File: src/rtl/cla_adder_pipe.sv
// cla_adder_pipe -- pipelined Brent-Kung carry-lookahead adder/subtractor.
//
// Stages: S0 operand register, optional S1 mid register (MID_REG=1) between
// the G/P up-sweep and the carry down-sweep, S2 result register.
// Latency 2 + MID_REG cycles. Every stage holds its data when it has a valid
// entry and the stage below cannot take it. Bubbles collapse, and throughput is
// one result per cycle.
//
// Ports:
//   clk, reset            rising-edge clock, synchronous active-high reset
//   in_valid/in_ready     input handshake (in_ready is combinational)
//   a, b, sub, tag        operands, subtract select, 4-bit sideband
//   out_valid/out_ready   output handshake
//   sum, cout             result modulo 2^WIDTH, carry out of the MSB
//   z, v, n               zero / signed overflow / negative flags
//   out_tag               tag that travelled with this result
//
// Build option: define CLA_FLAGS_EN to compute z/v/n. When it is undefined,
// z, v and n are tied to 0.

module cla_adder_pipe #(
  parameter int WIDTH   = 32,
  parameter int MID_REG = 0
) (
  input  logic             clk,
  input  logic             reset,
  input  logic             in_valid,
  output logic             in_ready,
  input  logic [WIDTH-1:0] a,
  input  logic [WIDTH-1:0] b,
  input  logic             sub,
  input  logic [3:0]       tag,
  output logic             out_valid,
  input  logic             out_ready,
  output logic [WIDTH-1:0] sum,
  output logic             cout,
  output logic             z,
  output logic             v,
  output logic             n,
  output logic [3:0]       out_tag
);
  localparam int LVL = $clog2(WIDTH);

  logic             v0, v1, rdy0, rdy1, rdy2;
  logic [WIDTH-1:0] a0, b0, bx;
  logic             sub0;
  logic [3:0]       tag0;

  // Signals crossing the optional mid register.
  logic [WIDTH-1:0] p0m;
  logic             cim, grm, prm;
  logic [3:0]       tagm;

  assign rdy2     = !out_valid || out_ready;
  assign rdy0     = !v0 || rdy1;
  assign in_ready = rdy0;

  // ---------------- S0: operand register ----------------
  always_ff @(posedge clk) begin
    if (reset) v0 <= 1'b0;
    else if (rdy0) v0 <= in_valid;
  end

  always_ff @(posedge clk) begin
    if (!reset && rdy0 && in_valid) begin
      a0   <= a;
      b0   <= b;
      sub0 <= sub;
      tag0 <= tag;
    end
  end

  // Subtraction is A + ~B + 1, so the carry-in is the sub bit itself.
  assign bx = sub0 ? ~b0 : b0;

  // ---------------- up-sweep: group generate/propagate ----------------
  // Level l holds WIDTH>>l groups, and group j spans bits [j*2^l +: 2^l].
  for (genvar l = 0; l <= LVL; l++) begin : up
    logic [(WIDTH>>l)-1:0] g, p;
    if (l == 0) begin : g_leaf
      assign g = a0 & bx;
      assign p = a0 ^ bx;
    end else begin : g_node
      for (genvar j = 0; j < (WIDTH>>l); j++) begin : g_cell
        assign g[j] = up[l-1].g[2*j+1] | (up[l-1].p[2*j+1] & up[l-1].g[2*j]);
        assign p[j] = up[l-1].p[2*j+1] & up[l-1].p[2*j];
      end
    end
  end

  // ---------------- optional S1: mid register ----------------
  if (MID_REG != 0) begin : g_mid
    assign rdy1 = !v1 || rdy2;
    always_ff @(posedge clk) begin
      if (reset) v1 <= 1'b0;
      else if (rdy1) v1 <= v0;
    end
    always_ff @(posedge clk) begin
      if (rdy1 && v0) begin
        p0m  <= up[0].p;
        cim  <= sub0;
        tagm <= tag0;
        grm  <= up[LVL].g[0];
        prm  <= up[LVL].p[0];
      end
    end
  end else begin : g_nomid
    assign rdy1 = rdy2;
    assign v1   = v0;
    assign p0m  = up[0].p;
    assign cim  = sub0;
    assign tagm = tag0;
    assign grm  = up[LVL].g[0];
    assign prm  = up[LVL].p[0];
  end

  // ---------------- down-sweep: carries ----------------
  // dn[l].c[j] is the carry into group j of level l. A low child inherits its
  // parent's carry-in. A high child gets Gl | Pl&cin from its low sibling.
  // Only the low (even) groups' G/P are needed, so only those cross the mid
  // register.
  for (genvar l = 0; l <= LVL; l++) begin : dn
    logic [(WIDTH>>l)-1:0] c;
    if (l == LVL) begin : g_root
      assign c = cim;
    end else begin : g_node
      logic [(WIDTH>>(l+1))-1:0] gl, pl, glm, plm;
      for (genvar k = 0; k < (WIDTH>>(l+1)); k++) begin : g_lo
        assign gl[k] = up[l].g[2*k];
        assign pl[k] = up[l].p[2*k];
      end
      if (MID_REG != 0) begin : g_mr
        always_ff @(posedge clk) begin
          if (rdy1 && v0) begin
            glm <= gl;
            plm <= pl;
          end
        end
      end else begin : g_nmr
        assign glm = gl;
        assign plm = pl;
      end
      for (genvar j = 0; j < (WIDTH>>l); j++) begin : g_c
        if (j % 2 == 0) begin : g_even
          assign c[j] = dn[l+1].c[j/2];
        end else begin : g_odd
          assign c[j] = glm[j/2] | (plm[j/2] & dn[l+1].c[j/2]);
        end
      end
    end
  end

  logic [WIDTH-1:0] sum_c;
  logic             cout_c;
  assign sum_c  = p0m ^ dn[0].c;
  assign cout_c = grm | (prm & cim);

  // ---------------- S2: result register ----------------
  always_ff @(posedge clk) begin
    if (reset) begin
      out_valid <= 1'b0;
      sum       <= '0;
      cout      <= 1'b0;
      out_tag   <= '0;
    end else begin
      if (rdy2) out_valid <= v1;
      if (rdy2 && v1) begin
        sum     <= sum_c;
        cout    <= cout_c;
        out_tag <= tagm;
      end
    end
  end

`ifdef CLA_FLAGS_EN
  // The flags are registered alongside the sum. This keeps them at 0 through
  // reset rather than decoding z=1 from the cleared sum.
  always_ff @(posedge clk) begin
    if (reset) begin
      z <= 1'b0;
      v <= 1'b0;
      n <= 1'b0;
    end else if (rdy2 && v1) begin
      z <= (sum_c == '0);
      n <= sum_c[WIDTH-1];
      v <= dn[0].c[WIDTH-1] ^ cout_c;
    end
  end
`else
  assign z = 1'b0;
  assign v = 1'b0;
  assign n = 1'b0;
`endif

endmodule
File: config.mk
export PLATFORM = asap7
export DESIGN_NAME = cla_adder_pipe
export DESIGN_NICKNAME = d
export VERILOG_FILES = /design/src/rtl/cla_adder_pipe.sv
export SDC_FILE = /design/constraint.sdc
export NUM_CORES = 1
export LEC_CHECK = 0
export BUFFER_PORTS_ARGS = -buffer_cell BUFx3_ASAP7_75t_R
export CORE_UTILIZATION = 53
export CORNER = WC
export CTS_BUF_LIST = BUFx2_ASAP7_75t_R BUFx4_ASAP7_75t_R BUFx8_ASAP7_75t_R
export DETAILED_ROUTE_END_ITERATION = 16
export PLACE_DENSITY = 0.85
export REMOVE_ABC_BUFFERS = 1
export SYNTH_ARGS = -nofsm -noshare
export SYNTH_HDL_FRONTEND = slang
export SYNTH_SLANG_ARGS = --single-unit
File: constraint.sdc
# times in ps, capacitances in fF
create_clock -name clk -period 790 [get_ports clk]
set_input_delay 118.5 -clock clk [delete_from_list [all_inputs] [get_ports clk]]
set_output_delay 118.5 -clock clk [all_outputs]
set_load 2 [all_outputs]
==> flow_summary.yaml, run 1 <==
worst_setup_path:
  slowest_stage: "DFFHQNx3"
  critical_path.max_stage_delay_ps: 136
  cp.required_ps: 886
  reg2reg_from: "cim"
  crit_buf_inv: 2
  crit_family: "compound AO/OA/AOI/OAI gates"
  startpoint_type: "register"
  path_cells: "BUFx4f, XNOR2x2, XNOR2x2, OR2x2, OR3x1, INVx1, AOI22x1, OA211x2, OR3x1, AO32x1, MAJx2, FAx1, OR3x1, OA211x2"
  crit_start: "cim"
  crit_type: "reg -> reg"
  worst-path-max-fanout: 9
  cp-end-kind: "register"
  arrival_ps: 900
  cp_common_cell: "OR3x1"
sta:
  slew_headroom_pct: 30.77
  min_period_over_period_pct: 101.8
  worstMarginPinSlew_ps: 221.6
  final_hold_viol_count: 0
  max_freq_mhz: 1243
  setup_viol: 1
  rsz0062_at_grt: "true"
  period_needed_ps: 804.5
  fin_skew_ps: 7.093
  worst_slack_ps: -14.48
  finalMaxSlewViolations: 0
die:
  die_w_um: 15.27
  fp-row-count: 48
  die_y_um: 15.27
  initial_core_util_pct: 54.47
  placeableCoreArea_um2: 171.5
  dieArea_um2: 233.3
  ioPinCount: 115
detailed_routing:
  drt_iter0_drc: 103
  wire_per_inst_um: 1.668
  drc: 0
  route.m4.wl_um: 124
  wl_m2_um: 594
  first_pass_iters: 3
  drtAntennaViolNets: 0
  route.vias.total: 5897
  dr_wl_m3_um: 751
  vias_per_cell: 6.320
  totalWireLength_mm: 1.556
cells_and_area:
  synthToLayoutAreaGrowth_pct: 13.80
  final_nets: 920
  diodes: 0
  drive_gt1_share_pct: 43.73
  stdcell_area_um2: 106.3
  fin_cells: 933
  fin_util_pct: 61.99
clocking:
  clk_latency_ps: 98
  clk_path_buf_depth: 2
  cts.htree.levels: 3
  cts_buffers: 9
  clkTransAtPathRegs_ps: 43
  cts_root_buf: "BUFx4"
  clkSinkCount: 108
  holdBufCountCts: 0
  cts_tree: "done"
grt:
  grt_pass1_vias: 5775
  grt.m4_usage_pct: 2.508
  grt_max_degree: 59
  grt_pass1_wl_mm: 2.578
  m2_usage_pct: 18.15
  busiest_layer: "M2"
  grtUsagem3_pct: 17.21
  gr-total-overflow: 0
  grt_use_total_pct: 8.525
placement:
  post-dp-hpwl_mm: 1.210
  place_area_um2: 104.4
  place_ws_ps: -15.76
  portBuffers: 111
  gp_congestion: 0.5397
  place_inst: 912
yosys:
  synthCells: 721
  post_synth_main_area_contributors: "DFFHQNx1 34%, XNOR2x2 9.8%, AO21x1 7.7%, NOR2x1 7.2%, OA211x2 6.4%"
  postSynthAreaPerCell_um2: 0.1295
  syn_area_um2: 93.40
  yosysTopAreaCell: "DFFHQNx1"
  ys_types: 37
  synth-seq-area-share_pct: 33.72
  ys_warn_count: 1
  synth_seq_cells: 108
  synth_top_area_share_pct: 33.72
job:
  drv_cap: 0
pwr:
  power_w: 0.0004511
  ir_worst_vdd_uv: 1210
  leakagePower_nw: 1209
  p_per_area_mw_per_mm2: 4244
hold_path:
  hp-class: "in -> reg"
  worstHoldStart: "reset"
run_status:
  outcome: "finished with violations"
  violations: "setup timing"
[area by class of cell]
cell class                 count  area, µm²
fill                         833      65.17
multi-input combinational    457      52.08
sequential                   108      31.52
timing repair buffer         174      14.76
inverter                      79      3.514
tap                           96      2.799
clock buffer                  11      1.166
clock inverter                 5     0.3208
tie                            3     0.1312
[logic make-up after synthesis]
| logic type | share of synthesized area, % |
|---|---|
| AOI/OAI and AO/OA | 21.18 |
| and+or+nand+nor | 16.33 |
| buffers and inverters | 10.47 |
| DFF | 33.72 |
| xor gates and xnor gates | 14.69 |
| adders and majority gates | 3.559 |
| other | 0.04683 |
[where the power goes]
group / total (W) / switching, W / internal (W)
Clock: 0.0000617 / 0.0000397 / 0.0000221
Sequential: 0.000168 / 0.0000171 / 0.000151
Combinational: 0.000221 / 0.0000902 / 0.000130
Total: 0.000451 / 0.000147 / 0.000303
[path summary, 6_finish.rpt]
check / endpoint / slack, ps / cells after the start
worst min-delay path: v0 / 32 / 2
worst max register to register: sum[30] / -14 / 14
worst min register to register: sum[1] / 98 / 2
worst max-delay path: sum[30] / -14 / 14
[cells in the final DEF, fill, tap and decap left out, drive strengths merged, types with 9 or more instances in the layout]
master,instances
FA,15
OA21,11
AND3,10
OA211,51
XNOR2,63
NAND2,33
BUF,185
DFFHQN,108
AOI21,9
XOR2,22
OR3,20
AND2,14
AO21,82
NOR2,77
OR2,13
INV,84
[stage by stage]
step	TNS [ps]	hold WS [ps]
after floorplan	-32327	94.68
after global placement	-9.796	98.36
after detailed placement	-15.76	97.79
after CTS	-17.29	25.79
after global routing	-47.17	24.31
final	-14.48	31.75
[Yosys cell counts, drive strengths merged]
cell	instances
AO221	2
AO22	4
OR2	13
AOI22	3
OA21	11
OR3	20
OA211	51
NAND2	33
OAI21	7
TIELO	1
OR5	1
INV	79
NAND3	1
XNOR2	63
MAJ	2
OR4	2
NOR3	1
AOI21	9
AO31	1
OA22	2
NOR2	77
BUF	76
XOR2	22
AOI211	8
OAI22	1
DFFHQN	108
AND3	10
FA	15
AO211	1
AND2	14
AO21	82
AO32	1
[routing by layer]
metal | up-vias | part of all wire [%]
M7 | - | 0
M6 | 0 | 0
M5 | 0 | 5.6
M4 | 75 | 8.0
M3 | 253 | 48
M2 | 3076 | 38
M1 | 2493 | -
[registers in the layout, indices dropped and copies added (netlist names)]
name,flops
a0,32
b0,32
sum,32
out_tag,4
tag0,4
cim,1
cout,1
out_valid,1
v0,1
[what timing repair did]
item | in CTS | in global routing
endpoints found under the setup margin | 2 | 3
endpoints found under the hold margin | 0 | 0
setup buffers | 2 | 3
gates resized for setup | 1 | 1
pin swaps | 0 | 1
No activity file was read; power rests on OpenSTA's default activity.
==> run 2, diff against run 1 <==
--- a/config.mk
+++ b/config.mk
@@ -10,7 +10,7 @@
 export CORNER = WC
 export CTS_BUF_LIST = BUFx2_ASAP7_75t_R BUFx4_ASAP7_75t_R BUFx8_ASAP7_75t_R
 export DETAILED_ROUTE_END_ITERATION = 16
-export PLACE_DENSITY = 0.85
+export PLACE_DENSITY = 0.8
 export REMOVE_ABC_BUFFERS = 1
 export SYNTH_ARGS = -nofsm -noshare
 export SYNTH_HDL_FRONTEND = slang
==> run 2 against run 1 <==
Compared with the run above:
- the flow still finishes with violations (setup timing)
- worst setup slack lost 9.1 ps
- sequential power is essentially flat
- final cell count shrank 0.21%
- clock power grew 8.3%
- via count grew 3.9%
- die area is the same
- register-to-register slack lost 9 ps
- sequential share of layout area is essentially flat
- critical path type unchanged
==> flow_summary.yaml, run 2 (synthesized netlist as in run 1, its figures left out) <==
job:
  drv_cap: 0
sta:
  rsz0062_at_grt: "true"
  fin_hold_ws_ps: 32.75
  fin_skew_ps: 8.043
  worst_slack_ps: -23.55
  worstMarginPinSlew_ps: 229.0
  setup_viol: 2
  period_needed_ps: 813.5
  min_period_over_period_pct: 103.0
  max_freq_mhz: 1229
  finalMaxSlewViolations: 0
  slew_headroom_pct: 28.43
  final_hold_viol_count: 0
cells_and_area:
  layout_common_cells: "115 x BUFx3, 107 x DFFHQNx1, 82 x AO21x1"
  multi_input_area_um2: 52.08
  synthToLayoutAreaGrowth_pct: 13.91
  fill_cells: 871
  reg_top3: "a0: 32 flops, b0: 32 flops, sum: 32 flops"
  final_common_cell: "BUFx3"
  drive_gt1_share_pct: 43.59
  diodes: 0
  final_nets: 918
  ff_latch_area_um2: 31.52
pwr:
  power_w: 0.0004566
  p_comb_share_pct: 48.5
  leakagePower_nw: 1214
  ir_worst_vdd_uv: 1383
  power_switching_w: 0.0001499
  internal_power_w: 0.0003055
  clkPwrFrac_pct: 14.6
  p_per_area_mw_per_mm2: 4292
  switching_share_pct: 32.84
  p_seq_share_pct: 36.9
clocking:
  holdBufCountCts: 0
  cts.htree.levels: 3
  clkSinkCount: 108
  cts_buffers: 9
  clkTransAtPathRegs_ps: 44
  clk_path_buf_depth: 2
  cts_root_buf: "BUFx4"
  clk_latency_ps: 99
  cts_tree: "done"
detailed_routing:
  first_pass_iters: 4
  wire_per_inst_um: 1.773
  drc: 0
  totalWireLength_mm: 1.651
  route.vias.total: 6125
  drtAntennaViolNets: 0
  drt_iter0_drc: 152
  vias_per_cell: 6.579
grt:
  grt_use_total_pct: 8.993
  grt_max_degree: 44
  grtUsagem3_pct: 18.83
  grt_pass1_wl_mm: 2.714
  grt.m4_usage_pct: 2.405
  busiest_layer: "M3"
  m2_usage_pct: 18.53
  grt_pass1_vias: 6033
  gr-total-overflow: 0
worst_setup_path:
  crit_start: "cim"
  worst-path-max-fanout: 13
  cp.required_ps: 888
  reg2reg_from: "cim"
  crit_type: "reg -> reg"
  path_cells: "BUFx6f, XNOR2x2, XNOR2x2, OR2x2, OR3x1, INVx1, AOI22x1, BUFx2, AO31x2, AO221x1, AO32x1, MAJx2, FAx1, OR3x1, OA211x2"
  startpoint_type: "register"
  slowest_stage: "DFFHQNx3"
  cp-end-kind: "register"
  arrival_ps: 911
  critical_path.max_stage_delay_ps: 138
hold_path:
  hp-class: "in -> reg"
  worstHoldStart: "reset"
placement:
  post-dp-hpwl_mm: 1.307
  portBuffers: 111
  gp_congestion: 0.5404
run_status:
  violations: "setup timing"
  outcome: "finished with violations"
die:
  placeableCoreArea_um2: 171.5
  fp-row-count: 48
  ioPinCount: 115
  dieArea_um2: 233.3
  initial_core_util_pct: 54.47
  die_w_um: 15.27
  die_y_um: 15.27
==> run 2: routing by layer <==
metal / part of all wire (%) / wire [µm]
M3: 50 / 828
M6: 0 / 0
M2: 36 / 591
M4: 8.0 / 132
M5: 5.9 / 98
M7: 0 / 0
==> run 2: critical path, delay by kind of cell, from the launching register on <==
kind            cells  cell delay, ps
compound gates      5             200
simple gates        3             140
flops               1             138
fa+ha+maj           2             114
buf+inv             3             113
xor+xnor            2             105
==> run 2: metrics by stage <==
stage / TNS (ps) / worst slack [ps] / instance area [µm²] / instances / util [%]
after global routing: -79.18 / -47.32 / 106.4 / 931 / 62.05
after detailed placement: -30.28 / -25.20 / 104.5 / 913 / 60.96
after global placement: -13.80 / -13.80 / 104.5 / 913 / 60.96
after floorplan: -32327 / -363.2 / 87.22 / 647 / -
final: -24.59 / -23.55 / 106.4 / 931 / 62.05
after CTS: -21.72 / -20.86 / 106.4 / 931 / 62.05
==> run 2: power groups by stage <==
stage,registers (W),logic [W],clock network (W)
CTS,0.000168,0.000222,0.0000678
detailed placement,0.000174,0.000221,0
global placement,0.000173,0.000217,0
global route,0.000170,0.000232,0.0000718
finish,0.000168,0.000222,0.0000668
floorplan,0.000176,0.000179,0
==> run 2: path summary, 6_finish.rpt <==
kind / slack (ps) / end / cells past startpoint
setup / recovery: -24 / sum[30] / 15
hold reg to reg: 100 / sum[1] / 2
setup reg to reg: -24 / sum[30] / 15
hold / removal: 33 / v0 / 2
==> run 2: repair_timing <==
item / in CTS / in global routing
setup buffers: 1 / 0
gates resized for setup: 1 / 0
endpoints found under the setup margin: 2 / 3
hold endpoints to repair: 0 / 0
cloned: 1 / 0
==> run 2: cell type report <==
class	count	area share [%]
Clock buffer	11	1.192
Clock inverter	5	0.3974
Inverter	79	3.303
Multi-Input combinational cell	457	48.95
Sequential cell	108	29.63
Tap cell	96	2.631
Tie cell	3	0.1233
Timing Repair Buffer	172	13.77
==> run 3, diff against run 2 <==
==> constraint.sdc (replaced) <==
# times in ps, capacitances in fF
create_clock -name clk -period 680 [get_ports clk]
set_input_delay 102 -clock clk [delete_from_list [all_inputs] [get_ports clk]]
set_output_delay 102 -clock clk [all_outputs]
set_load 2 [all_outputs]
==> run 3 against run 2 <==
Compared with the run above:
- the flow still finishes with violations (setup timing)
- power grew 21%
- final cell count grew 7.8%
- fmax grew 0.81%
- first-iteration DRC count grew 0.66%
- flip-flop and latch count is the same
- die area is the same
- critical path type unchanged
- largest cell class unchanged
==> flow_summary.yaml, run 3 (synthesized netlist as in run 1, its figures left out) <==
cells_and_area:
  final_nets: 991
  multi_input_area_um2: 52.17
  synthToLayoutAreaGrowth_pct: 19.78
  drive_gt1_share_pct: 48.57
  layout_common_cells: "127 x BUFx3, 115 x BUFx2, 107 x DFFHQNx1"
  reg_top3: "a0: 32 flops, b0: 32 flops, sum: 32 flops"
  ff_latch_area_um2: 31.52
  final_common_cell: "BUFx3"
  stdcell_area_um2: 111.9
  diodes: 0
  fill_cells: 866
  fin_util_pct: 65.25
clocking:
  cts_buffers: 9
  clkSinkCount: 108
  clk_path_buf_depth: 2
  cts.htree.levels: 3
  cts_tree: "done"
  clkTransAtPathRegs_ps: 44
  clk_latency_ps: 100
  cts_root_buf: "BUFx4"
  holdBufCountCts: 0
hold_path:
  hp-class: "in -> reg"
  hold_path_depth: 2
  holdPathEnd: "v0"
  worstHoldStart: "reset"
sta:
  final_hold_viol_count: 0
  slew_headroom_pct: 29.19
  period_needed_ps: 807.0
  max_freq_mhz: 1239
  setup_viol: 18
  worstMarginPinSlew_ps: 226.6
  rsz0062_at_grt: "true"
  fin_skew_ps: 8.093
  finalMaxSlewViolations: 0
  fin_hold_ws_ps: 17.51
  worst_slack_ps: -127.0
  min_period_over_period_pct: 118.7
pwr:
  ir_worst_vdd_uv: 1607
  p_per_area_mw_per_mm2: 4927
  leakagePower_nw: 1290
die:
  placeableCoreArea_um2: 171.5
  ioPinCount: 115
  die_y_um: 15.27
  fp-row-count: 48
  dieArea_um2: 233.3
  die_w_um: 15.27
  initial_core_util_pct: 54.47
run_status:
  violations: "setup timing"
  outcome: "finished with violations"
detailed_routing:
  wl_m2_um: 620
  totalWireLength_mm: 1.736
  dr_wl_m3_um: 867
  route.m4.wl_um: 140
  drt_iter0_drc: 153
  wire_per_inst_um: 1.729
  vias_per_cell: 6.388
  first_pass_iters: 4
  drc: 0
  drtAntennaViolNets: 0
  route.vias.total: 6414
worst_setup_path:
  r2r-end: "sum[30]"
  cp-end-kind: "register"
  worst-path-max-fanout: 5
  cp.required_ps: 776
  arrival_ps: 903
  reg2reg_from: "cim"
  reg2reg_slack_ps: -127
  ff2ff_path_depth: 15
  crit_type: "reg -> reg"
  startpoint_type: "register"
placement:
  place_area_um2: 109.8
  post-dp-hpwl_mm: 1.360
  portBuffers: 111
  place_ws_ps: -120.3
  gp_congestion: 0.5400
grt:
  gr-total-overflow: 0
  grt_pass1_wl_mm: 2.842
  grt_max_degree: 58
  grt_use_total_pct: 9.406
  grt_pass1_vias: 6410
job:
  drv_cap: 0
-- run 3: per-layer routing --
| layer | global-route usage [%] | part of all wire [%] | vias to the layer above |
|---|---|---|---|
| M7 | 0 | 0 | - |
| M6 | 0 | 0 | 0 |
| M5 | 4.397 | 6.2 | 0 |
| M4 | 2.353 | 8.1 | 84 |
| M3 | 19.69 | 50 | 308 |
| M2 | 19.39 | 36 | 3389 |
| M1 | - | - | 2633 |
-- run 3: timing repair --
action | in CTS | in global routing
pin swaps | 1 | 5
gates resized for setup | 3 | 9
cloned | 0 | 1
setup endpoints to repair | 21 | 23
setup buffers | 0 | 1
-- run 3: worst max-delay path by stage --
stage          depth (start not counted)  start  endpoint
2_1_floorplan                         14    cim   sum[30]
3_3_place_gp                          15    cim   sum[30]
3_5_place_dp                          15    cim   sum[30]
4_1_cts                               15    cim   sum[30]
5_1_grt                               15    cim   sum[30]
6_report                              15    cim   sum[30]
-- run 3: power by group --
group / total, W / internal [W] / leakage (nW) / switching (W)
Combinational: 0.000284 / 0.000167 / 946 / 0.000116
Clock: 0.0000764 / 0.0000293 / 26.3 / 0.0000471
Sequential: 0.000191 / 0.000175 / 317 / 0.0000160
Total: 0.000551 / 0.000371 / 1290 / 0.000179
-- run 3: through the flow --
stage | power, W | setup TNS [ps] | instances
after floorplan | 0.0004126 | -42188 | 647
after global placement | 0.0004723 | -635.3 | 986
after detailed placement | 0.0004774 | -727.9 | 986
after CTS | 0.0005504 | -848.2 | 1002
after global routing | 0.0005713 | -1285 | 1004
final | 0.0005512 | -858.5 | 1004
-- run 3: cell type report --
| type | count | area share, % |
|---|---|---|
| Clock buffer | 12 | 1.199 |
| Clock inverter | 4 | 0.2476 |
| Inverter | 79 | 3.167 |
| Multi-Input combinational cell | 457 | 46.63 |
| Sequential cell | 108 | 28.18 |
| Tap cell | 96 | 2.502 |
| Tie cell | 3 | 0.1173 |
| Timing Repair Buffer | 245 | 17.96 |
-- run 3: critical path: stages, from the launching register on --
cell,delay (ps)
DFFHQNx3,141
BUFx6f,45
XOR2x2,41
AND2x4,29
OR5x1,71
OA211x2,61
OAI21x1,28
AO211x2,49
BUFx3,29
AO31x2,29
AO221x1,38
AO32x1,43
MAJx2,41
FAx1,58
OR3x1,49
OA211x2,53
